==> src/rtl/sync_edge_event.sv <==
// sync_edge_event
//   Detects edges on an already-synchronized level, emits a registered
//   single-cycle pulse per edge, and counts pending events for a
//   valid/ready consumer. The counter saturates at 2^PEND_W-1.
//
// Parameters
//   EDGE_MODE  0 rising, 1 falling, 2 both (anything else fails elaboration)
//   PEND_W     pending-counter width, 1..8
//
// Ports
//   i_clk         clock, all state on rising edge
//   i_rst_n       asynchronous active-low reset
//   i_sig         input level (already in i_clk domain)
//   i_en          edge detection enable (does not gate draining)
//   i_ready       consumer accepts one event when high with o_valid
//   i_clr_ovf     synchronous clear of o_overflow
//   o_edge_pulse  one-cycle pulse per detected edge
//   o_valid       at least one event pending
//   o_pending     number of pending events
//   o_overflow    sticky drop flag
//
// Build option
//   SYNC_EDGE_EVENT_OVF_EN  defined: sticky overflow flag is built.
//                           undefined: o_overflow tied 0, i_clr_ovf ignored.
module sync_edge_event #(
  parameter int EDGE_MODE = 0,
  parameter int PEND_W    = 4
) (
  input  logic              i_clk,
  input  logic              i_rst_n,
  input  logic              i_sig,
  input  logic              i_en,
  input  logic              i_ready,
  input  logic              i_clr_ovf,
  output logic              o_edge_pulse,
  output logic              o_valid,
  output logic [PEND_W-1:0] o_pending,
  output logic              o_overflow
);

  generate
    if (EDGE_MODE < 0 || EDGE_MODE > 2) begin : g_bad_mode
      $error("sync_edge_event: EDGE_MODE must be 0, 1 or 2");
    end
    if (PEND_W < 1 || PEND_W > 8) begin : g_bad_width
      $error("sync_edge_event: PEND_W must be in 1..8");
    end
  endgenerate

  localparam logic [PEND_W-1:0] PEND_MAX = '1;

  typedef enum logic {ARM, RUN} state_t;

  state_t state;
  logic   r_prev;
  logic   rise, fall, edge_sel;
  logic   inc, acc, cnt_full, drop;

  always_comb begin
    rise     = i_sig & ~r_prev;
    fall     = ~i_sig & r_prev;
    edge_sel = (EDGE_MODE == 0) ? rise :
               (EDGE_MODE == 1) ? fall : (rise | fall);
  end

  // ARM spends exactly one cycle seeding r_prev from the live level so the
  // level present at reset release is never reported as an edge.
  always_ff @(posedge i_clk or negedge i_rst_n) begin
    if (!i_rst_n) begin
      state        <= ARM;
      r_prev       <= 1'b0;
      o_edge_pulse <= 1'b0;
    end else begin
      case (state)
        ARM: begin
          r_prev       <= i_sig;
          o_edge_pulse <= 1'b0;
          state        <= RUN;
        end
        RUN: begin
          // r_prev tracks the level even while disabled, so re-enabling
          // never produces a stale edge.
          r_prev       <= i_sig;
          o_edge_pulse <= edge_sel & i_en;
        end
        default: begin
          r_prev       <= 1'b0;
          o_edge_pulse <= 1'b0;
          state        <= ARM;
        end
      endcase
    end
  end

  assign o_valid  = |o_pending;
  assign inc      = o_edge_pulse;
  assign acc      = o_valid & i_ready;
  assign cnt_full = (o_pending == PEND_MAX);
  // A simultaneous accept frees a slot, so a full counter only drops when
  // nothing is being drained that cycle.
  assign drop     = inc & ~acc & cnt_full;

  always_ff @(posedge i_clk or negedge i_rst_n) begin
    if (!i_rst_n) begin
      o_pending <= '0;
    end else if (inc && !acc && !cnt_full) begin
      o_pending <= o_pending + 1'b1;
    end else if (acc && !inc) begin
      o_pending <= o_pending - 1'b1;
    end
  end

`ifdef SYNC_EDGE_EVENT_OVF_EN
  // Set has priority over clear so a drop in the clearing cycle is kept.
  always_ff @(posedge i_clk or negedge i_rst_n) begin
    if (!i_rst_n)       o_overflow <= 1'b0;
    else if (drop)      o_overflow <= 1'b1;
    else if (i_clr_ovf) o_overflow <= 1'b0;
  end
`else
  logic unused_ovf;
  assign unused_ovf = i_clr_ovf ^ drop;
  assign o_overflow = 1'b0;
`endif

endmodule

==> config.mk <==
export PLATFORM = ihp-sg13g2
export DESIGN_NAME = sync_edge_event
export DESIGN_NICKNAME = d
export VERILOG_FILES = /design/src/rtl/sync_edge_event.sv
export SDC_FILE = /design/constraint.sdc
export NUM_CORES = 1
export LEC_CHECK = 0
export BUFFER_PORTS_ARGS = -buffer_cell sg13g2_buf_2
export CAP_MARGIN = 30
export CORE_AREA = 18 18 81 84
export CTS_BUF_LIST = sg13g2_buf_16
export DETAILED_ROUTE_END_ITERATION = 7
export DIE_AREA = 0 0 99 102
export GPL_ROUTABILITY_DRIVEN = 1
export SLEW_MARGIN = 20
export SYNTH_ARGS = -nofsm -noshare
export SYNTH_HDL_FRONTEND = slang
export SYNTH_SLANG_ARGS = --single-unit
export TNS_END_PERCENT = 50
==> constraint.sdc <==
create_clock -name i_clk -period 2 [get_ports i_clk]
set_clock_uncertainty 0.2 [all_clocks]
set_input_delay 0.1 -clock i_clk [delete_from_list [all_inputs] [get_ports i_clk]]
set_output_delay 0.1 -clock i_clk [all_outputs]
set_load 0.02 [all_outputs]
==> flow_summary.ini, run 1 <==
[status]
run_status = finished, final reports clean

[global_routing]
grt_overflow = 0
grt_pass1_vias = 399
grt_max_degree = 9
antenna_found_initial = 0
grt_pass1_wl_mm = 2.23
grt_usage_pct = 1.98

[logic_synthesis]
syn_avg_cell_area_um2 = 15.5
syn_area_um2 = 742
postSynthNetCount = 54
syn-instance-count = 48
ys.flop_type = dfrbpq_1
ys_warn_count = 1
post-synth-top-count-cell = dfrbpq_1
ys_top_cells_by_area = dfrbpq_1, o21ai_1, a21oi_1
synth_cell_type_count = 23
synth_seq_cells = 7
netlist_top_cells_count = dfrbpq_1, o21ai_1, a21oi_1, nand2_1, nor2_1
yosysTopAreaCell = dfrbpq_1
synth-seq-area-share_pct = 46.2
synth_top_area_share_pct = 46.2

[place]
hpwlAfterDp_mm = 1.05
place_area_um2 = 816
gp_congestion = 0.450
port_buffers = 10
dp.cells = 58

[die]
die_y_um = 102
die_w_um = 99
initial_core_util_pct = 18.5
rows = 17
num_io_pins = 13
n_tap_cell = 0
core_area_um2 = 4010
die-area_um2 = 10100

[setup_path]
crit_path_max_fanout = 8
reg2reg_depth = 4
timing.critical_path.to_type = register
r2r_end = o_pending[2]
reg2reg_from = o_edge_pulse
cp.required_ns = 1.78
arrival_ns = 1.06
cp-start-kind = input pin
worstSetupPathType = in -> reg
rrSetupSlack_ns = 0.97

[routing]
wl_metal3_um = 614
first_pass_iters = 4
vias = 393
metal2Wirelength_um = 695
postRouteAntennaNets = 0
via_per_inst = 6.05
route.metal4.wl_um = 26
first_iter_violations = 55
wl_per_cell_um = 20.6
wl_mm = 1.34
drc = 0

[timing]
finalSetupViolCount = 0
worst_pin_slew_ns = 0.148
period_share_pct = 63.9
timing.final.hold_violations = 0
drv_fanout = 0
fmax_mhz = 783
rsz0062_at_grt = no
finalCriticalPeriod_ns = 1.28
slew_viol_final = 0
setup_tns_ns = 0
relSlewSlack_pct = 94.1

[clock_tree]
cts-hold-fix-buffers = 3
cts_tree = built
postCtsSetupBuffers = 0
cts-root-buf = buf_16
cts-htree-levels = 1
numCtsBuffers = 3
postCtsResizedCells = 0
clkSinkCount = 7
clock_latency_ns = 0.12
cts_buffer_depth = 2
clk_pin_slew_ns = 0.02

[pwr]
power_density_nw_per_um2 = 731
p_leak_nw = 193
ir_worst_vdd_uv = 2030

[layout]
fin_util_pct = 25.1
num-nets-final = 72
drive_above_1_share_pct = 21.5
design_area_um2 = 1010
n_antenna_cell = 0
syn_to_final_growth_pct = 35.7
finalNonFillerCells = 65

[run]
maxCapViolCount = 0

[min_path]
hp-class = in -> async
## per-stage QoR
stage	hold WS (ns)	total power [mW]	setup slack, ns
2_1_floorplan	-0.0678	0.413	1.01
3_3_place_gp	-0.00248	0.464	0.949
3_5_place_dp	-0.000639	0.467	0.964
4_1_cts	0.0239	0.742	0.724
5_1_grt	0.0251	0.777	0.606
6_report	0.0219	0.736	0.722
## critical path, stage by stage
cell and delay [ns]:
dlygate4sd3_1 0.36, buf_2 0.08, buf_1 0.14, nor2b_1 0.13
nand3_1 0.11, a21oi_1 0.09, a221oi_1 0.05
## placed cells by master (no fill, tap or decap), drive strengths merged
cell	Yosys	layout
inv	2	3
nand2	4	4
and3	1	1
a21oi	4	4
nand3b	1	1
or3	2	2
dlygate4sd3	0	3
nor3	2	2
xor2	1	1
dfrbpq	7	7
nor2b	1	1
or2	1	1
and4	2	2
nor2	5	5
and2	2	2
buf	2	15
tielo	1	1
a221oi	1	1
nand3	2	2
o21ai	5	5
a22oi	1	1
tiehi	1	1
## report_power, final
group,switching (mW),total [mW],internal [mW]
clock,0.0501,0.269,0.219
sequential,0.0360,0.277,0.241
combinational,0.106,0.190,0.0834
## worst max path at each step
stage / cells past startpoint / start / slack, ns / end
6_report: 7 / i_ready / 0.72 / o_pending[2]
5_1_grt: 7 / i_ready / 0.61 / o_pending[2]
4_1_cts: 7 / i_ready / 0.72 / o_pending[0]
3_5_place_dp: 4 / o_edge_pulse / 0.96 / o_pending[2]
3_3_place_gp: 4 / o_edge_pulse / 0.95 / o_pending[2]
2_1_floorplan: 5 / o_pending[2] / 1.01 / o_pending[0]
## sequential cells by signal (all words and copies together), names as in the netlist
| signal | cells |
|---|---|
| o_edge_pulse | 1 |
| state | 1 |
| o_pending | 4 |
| r_prev | 1 |
## metal layers
layer	vias to the layer above	GRT usage [%]	share of wire [%]
Metal5	-	0	0
Metal4	0	0	1.9
Metal3	9	2.79	46
Metal2	181	5.41	52
Metal1	203	-	-
## cells by family after synthesis
logic type / count (synthesis) / share of synthesized area (%)
and+or+nand+nor: 23 / 29.8
AOI/OAI and AO/OA: 11 / 14.4
DFF: 7 / 46.2
buffers and inverters: 4 / 5.62
other: 2 / 1.96
xor gates and xnor gates: 1 / 1.96
## layout make-up
type                       instances  area, um2
clock buffer                       3        136
inverter                           2       10.9
tie                                2       14.5
clock inverter                     1       5.44
sequential                         7        343
fill                             283       3000
multi-input combinational         35        343
timing repair buffer              15        154
Power figures use the tool's default switching activity.
==> run 2, diff against run 1 <==
- clock period: 2 -> 1.2 ns (I/O delays scaled with it)
==> run 2 against run 1 <==
Effect of this change: power rose by 71%; sequential cell count did not move; clock-buffer cell count did not move; utilization rose by 0.36 points; combinational power rose by 77%; critical path depth fell by 3; sequential power rose by 70%; first-iteration DRC count fell by 38%; hold slack improved by 0.050 ns; worst setup slack got worse by 0.59 ns.
==> flow_summary.ini, run 2 (synthesis gave the netlist of run 1 again) <==
[place]
gp_congestion = 0.457
dp.cells = 58
port_buffers = 10
hpwlAfterDp_mm = 1.23

[setup_path]
rrSetupSlack_ns = 0.13
cp.required_ns = 0.96
cp_cell_sequence = nor2_2 > and2_2 > nand2_1 > a221oi_1
r2r_end = o_pending[2]
timing.critical_path.to_type = register
critPathMaxStageDelay_ns = 0.23
cp-start-kind = register
crit_path_max_fanout = 7
arrival_ns = 0.82
worstSetupPathType = reg -> reg
crit_path_top_delay_cell = dfrbpq_1
reg2reg_from = o_edge_pulse
reg2reg_depth = 4

[global_routing]
grt_pass1_vias = 411
grt_pass1_wl_mm = 2.64
grt_max_degree = 9
grt_overflow = 0
antenna_found_initial = 0
grt_usage_pct = 2.46

[timing]
slew_viol_final = 0
relSlewSlack_pct = 93.4
finalCriticalPeriod_ns = 1.07
worst_pin_slew_ns = 0.164
setup_tns_ns = 0
holdWs_ns = 0.0714
finalSetupViolCount = 0
drv_fanout = 0
period_share_pct = 88.9
fmax_mhz = 937
rsz0062_at_grt = no
timing.final.hold_violations = 0

[routing]
drc = 0
wl_metal3_um = 589
route.metal4.wl_um = 12
wl_mm = 1.56
via_per_inst = 5.89
first_pass_iters = 4
first_iter_violations = 34
postRouteAntennaNets = 0
wl_per_cell_um = 23.7
vias = 389
metal2Wirelength_um = 959

[clock_tree]
cts_buffer_depth = 2
cts_tree = built
cts-root-buf = buf_16
clock_latency_ns = 0.12
clk_pin_slew_ns = 0.02
numCtsBuffers = 3
cts-htree-levels = 1
clkSinkCount = 7

[layout]
final_cell_mix = buf_2, dfrbpq_1, o21ai_1
layout_commonest_cell = buf_2
finalNonFillerCells = 66
num-nets-final = 73
syn_to_final_growth_pct = 37.7
largest_register_ff_count = 4
drive_above_1_share_pct = 21.2
nFillCells = 286
n_antenna_cell = 0
top_register = o_pending

[die]
n_tap_cell = 0
die-area_um2 = 10100
num_io_pins = 13
core_area_um2 = 4010
die_w_um = 99
initial_core_util_pct = 18.5
die_y_um = 102
rows = 17

[pwr]
p_leak_nw = 192
power_density_nw_per_um2 = 1230
ir_worst_vdd_uv = 3750

[status]
run_status = finished, final reports clean

[min_path]
hp-class = reg -> reg
min_from = state
min_delay_path_depth = 1
min_delay_worst_endpoint = o_edge_pulse

[run]
maxCapViolCount = 0
[run 2: cell types whose count changed in the layout (fill, tap and decap cells not counted), sizes merged]
cell,delta
dlygate4sd2,+1
[run 2: what timing repair did]
action,CTS,global route
resized for setup,0,2
endpoints found under the hold margin,10,0
setup endpoints to repair,0,1
setup buffers,0,1
hold buffers,4,0
[run 2: worst max path at each step]
stage	startpoint	endpoint	slack, ns	cells past startpoint
final	o_edge_pulse	o_pending[2]	0.13	4
after floorplan	o_pending[2]	o_pending[0]	0.21	5
after global placement	o_edge_pulse	o_pending[2]	0.16	4
after CTS	i_ready	o_pending[1]	0.07	6
after global routing	o_edge_pulse	o_pending[2]	0.02	4
after detailed placement	o_edge_pulse	o_pending[2]	0.11	4
[run 2: layout make-up]
cell class | instances | area (um2) | share of cell area [%]
timing repair buffer | 16 | 167 | 16.3
sequential | 7 | 343 | 33.6
clock inverter | 1 | 5.44 | 0.533
multi-input combinational | 35 | 345 | 33.7
clock buffer | 3 | 136 | 13.3
tie | 2 | 14.5 | 1.42
inverter | 2 | 10.9 | 1.07
[run 2: worst max-delay path, delay by kind of cell, from the launching register on]
family | cells | cell delay [ns]
and+or+nand+nor | 3 | 0.28
AOI/OAI and AO/OA | 1 | 0.19
DFF | 1 | 0.23
[run 2: stage by stage]
step	utilization [%]	power [mW]	setup slack (ns)	area, um2
2_1_floorplan	-	0.688	0.215	742
3_3_place_gp	20.4	0.773	0.162	816
3_5_place_dp	20.4	0.793	0.110	816
4_1_cts	25.5	1.26	0.0652	1020
5_1_grt	25.5	1.32	0.0222	1020
6_report	25.5	1.26	0.133	1020
[run 2: where the power goes]
group | total, mW | switching, mW | internal [mW]
clock | 0.450 | 0.0846 | 0.365
combinational | 0.336 | 0.189 | 0.146
sequential | 0.471 | 0.0694 | 0.402
[run 2: routing by layer]
| metal | vias up | part of all wire (%) | track usage, % |
|---|---|---|---|
| Metal1 | 207 | - | - |
| Metal5 | - | 0 | 0 |
| Metal3 | 6 | 38 | 3.31 |
| Metal4 | 0 | 0.77 | 0 |
| Metal2 | 176 | 61 | 6.91 |
==> run 3, diff against run 2 <==
- SETUP_SLACK_MARGIN: not set -> 0.3
==> run 3 against run 2 <==
Effect of this change: the run now ends with negative hold slack unresolved; highest routed layer unchanged; final cell count is 15% higher; largest cell class unchanged; sequential power is 1% lower; global-route usage is 0.23 points lower; first-iteration DRC count grew to 2.7 times the previous value; via count is 8.0% higher; critical endpoint is now o_valid; routed wire length is 2.4% lower.
==> flow_summary.ini, run 3 (synthesis gave the netlist of run 1 again) <==
[routing]
route.metal4.wl_um = 39
via_per_inst = 5.53
wl_mm = 1.52
postRouteAntennaNets = 0
metal2Wirelength_um = 811
drc = 0
vias = 420
first_pass_iters = 4
first_iter_violations = 92
wl_per_cell_um = 20.0
wl_metal3_um = 672

[timing]
timing.final.hold_violations = 1
finalCriticalPeriod_ns = 0.962
worst_pin_slew_ns = 0.162
drv_fanout = 0
finalSetupViolCount = 0
fmax_mhz = 1040
slew_viol_final = 0
relSlewSlack_pct = 93.5
rsz0062_at_grt = yes
setup_tns_ns = 0
holdWs_ns = -0.0453
fin_ws_ns = 0.238
period_share_pct = 80.2

[die]
die-area_um2 = 10100
core_area_um2 = 4010
initial_core_util_pct = 18.5
n_tap_cell = 0
die_y_um = 102
num_io_pins = 13
rows = 17
die_w_um = 99

[global_routing]
grt_pass1_vias = 397
grt_max_degree = 9
grt_overflow = 0
antenna_found_initial = 0
grt_usage_pct = 2.23
grt_pass1_wl_mm = 2.42

[setup_path]
cp_cell_sequence = or2_1 > or3_1 > buf_8
worstSetupPathType = reg -> out
cp.required_ns = 0.94
cp-start-kind = register
critPathMaxStageDelay_ns = 0.20
reg2reg_depth = 4
arrival_ns = 0.70
crit_path_max_fanout = 6
r2r_end = o_pending[2]
reg2reg_from = o_pending[0]
timing.critical_path.to_type = output port
crit_path_top_delay_cell = dfrbpq_2
rrSetupSlack_ns = 0.25

[layout]
nFillCells = 274
largest_register_ff_count = 4
drive_above_1_share_pct = 30.3
syn_to_final_growth_pct = 52.1
n_antenna_cell = 0
top_register = o_pending
layout_commonest_cell = buf_2
final_cell_mix = buf_2, buf_1, o21ai_1
num-nets-final = 83

[status]
run_status = finished, violations left
violations = negative hold slack

[pwr]
power_density_nw_per_um2 = 1220
p_sw_share_pct = 26.5
clockPowerShare_pct = 33.1
seq_power_share_pct = 34.0
ir_worst_vdd_uv = 5340
p_comb_share_pct = 32.9
p_leak_nw = 189
intPower_mw = 1.01
switchingPower_mw = 0.364

[clock_tree]
cts_tree = built
cts-root-buf = buf_16
cts_buffer_depth = 2
clock_latency_ns = 0.12
clkSinkCount = 7
cts-htree-levels = 1
cts-hold-fix-buffers = 3
clk_pin_slew_ns = 0.02
numCtsBuffers = 3

[min_path]
min_delay_path_depth = 2
min_from = i_ready
min_delay_worst_endpoint = o_pending[2]
hp-class = in -> reg

[place]
hpwlAfterDp_mm = 1.06
gp_congestion = 0.454
port_buffers = 10
dp_slack_ns = 0.192

[run]
maxCapViolCount = 0
run 3: cell count changes in the layout (fill, tap and decap cells not counted):
| cell | before | now |
|---|---|---|
| dlygate4sd2_1 | 1 | 0 |
| buf_2 | 9 | 11 |
| nor2b_2 | 0 | 1 |
| dfrbpq_1 | 7 | 3 |
| a21oi_2 | 0 | 1 |
| buf_8 | 0 | 1 |
| dfrbpq_2 | 0 | 4 |
| and2_1 | 1 | 2 |
| nor2b_1 | 1 | 0 |
| buf_1 | 3 | 10 |
| buf_4 | 0 | 1 |
| a21oi_1 | 4 | 3 |
| and2_2 | 1 | 0 |
run 3: area by class of cell:
type                       count  area [um2]  area share (%)
clock inverter                 1        5.44           0.482
tie                            2        14.5            1.29
inverter                       2        10.9           0.965
timing repair buffer          26         259            23.0
multi-input combinational     35         352            31.2
sequential                     7         350            31.0
clock buffer                   3         136            12.1
run 3: what timing repair did:
item | in CTS | in global routing
hold endpoints to repair | 10 | 1
endpoints found under the setup margin | 5 | 5
setup buffers | 5 | 6
pin swaps | 3 | 6
gates resized for setup | 2 | 3
run 3: routing by layer:
metal | track usage [%] | part of all wire, %
Metal2 | 6.11 | 53
Metal3 | 3.12 | 44
Metal4 | 0 | 2.6
Metal5 | 0 | 0
run 3: how the worst max path moves through the flow:
stage / slack [ns] / endpoint / from
2_1_floorplan: 0.27 / o_pending[0] / o_pending[2]
3_3_place_gp: 0.20 / o_pending[2] / o_edge_pulse
5_1_grt: 0.19 / o_pending[2] / o_pending[0]
6_report: 0.24 / o_valid / o_pending[1]
4_1_cts: 0.25 / o_pending[2] / o_edge_pulse
3_5_place_dp: 0.19 / o_pending[2] / o_edge_pulse
run 3: metrics by stage:
stage	cells	hold WS, ns	total power, mW	utilization, %	cell area (um2)
after floorplan	48	-0.108	0.703	-	753
after global placement	58	-0.0433	0.793	20.6	827
after detailed placement	58	-0.0424	0.797	20.6	827
after CTS	70	-0.0539	1.28	26.5	1060
after global routing	76	-0.0257	1.45	28.1	1130
final	76	-0.0453	1.37	28.1	1130
run 3: worst max-delay path, delay by kind of cell, from the launching register on:
family	cells	cell delay, ns
DFF	1	0.20
and+or+nand+nor	2	0.30
buffers and inverters	1	0.09
run 3: power by group through the flow:
stage               clock network (mW)  logic, mW  registers [mW]
finish                           0.454      0.451           0.466
global route                     0.471      0.500           0.475
CTS                              0.459      0.354           0.469
detailed placement                   0      0.328           0.470
global placement                     0      0.320           0.473
floorplan                            0      0.213           0.490
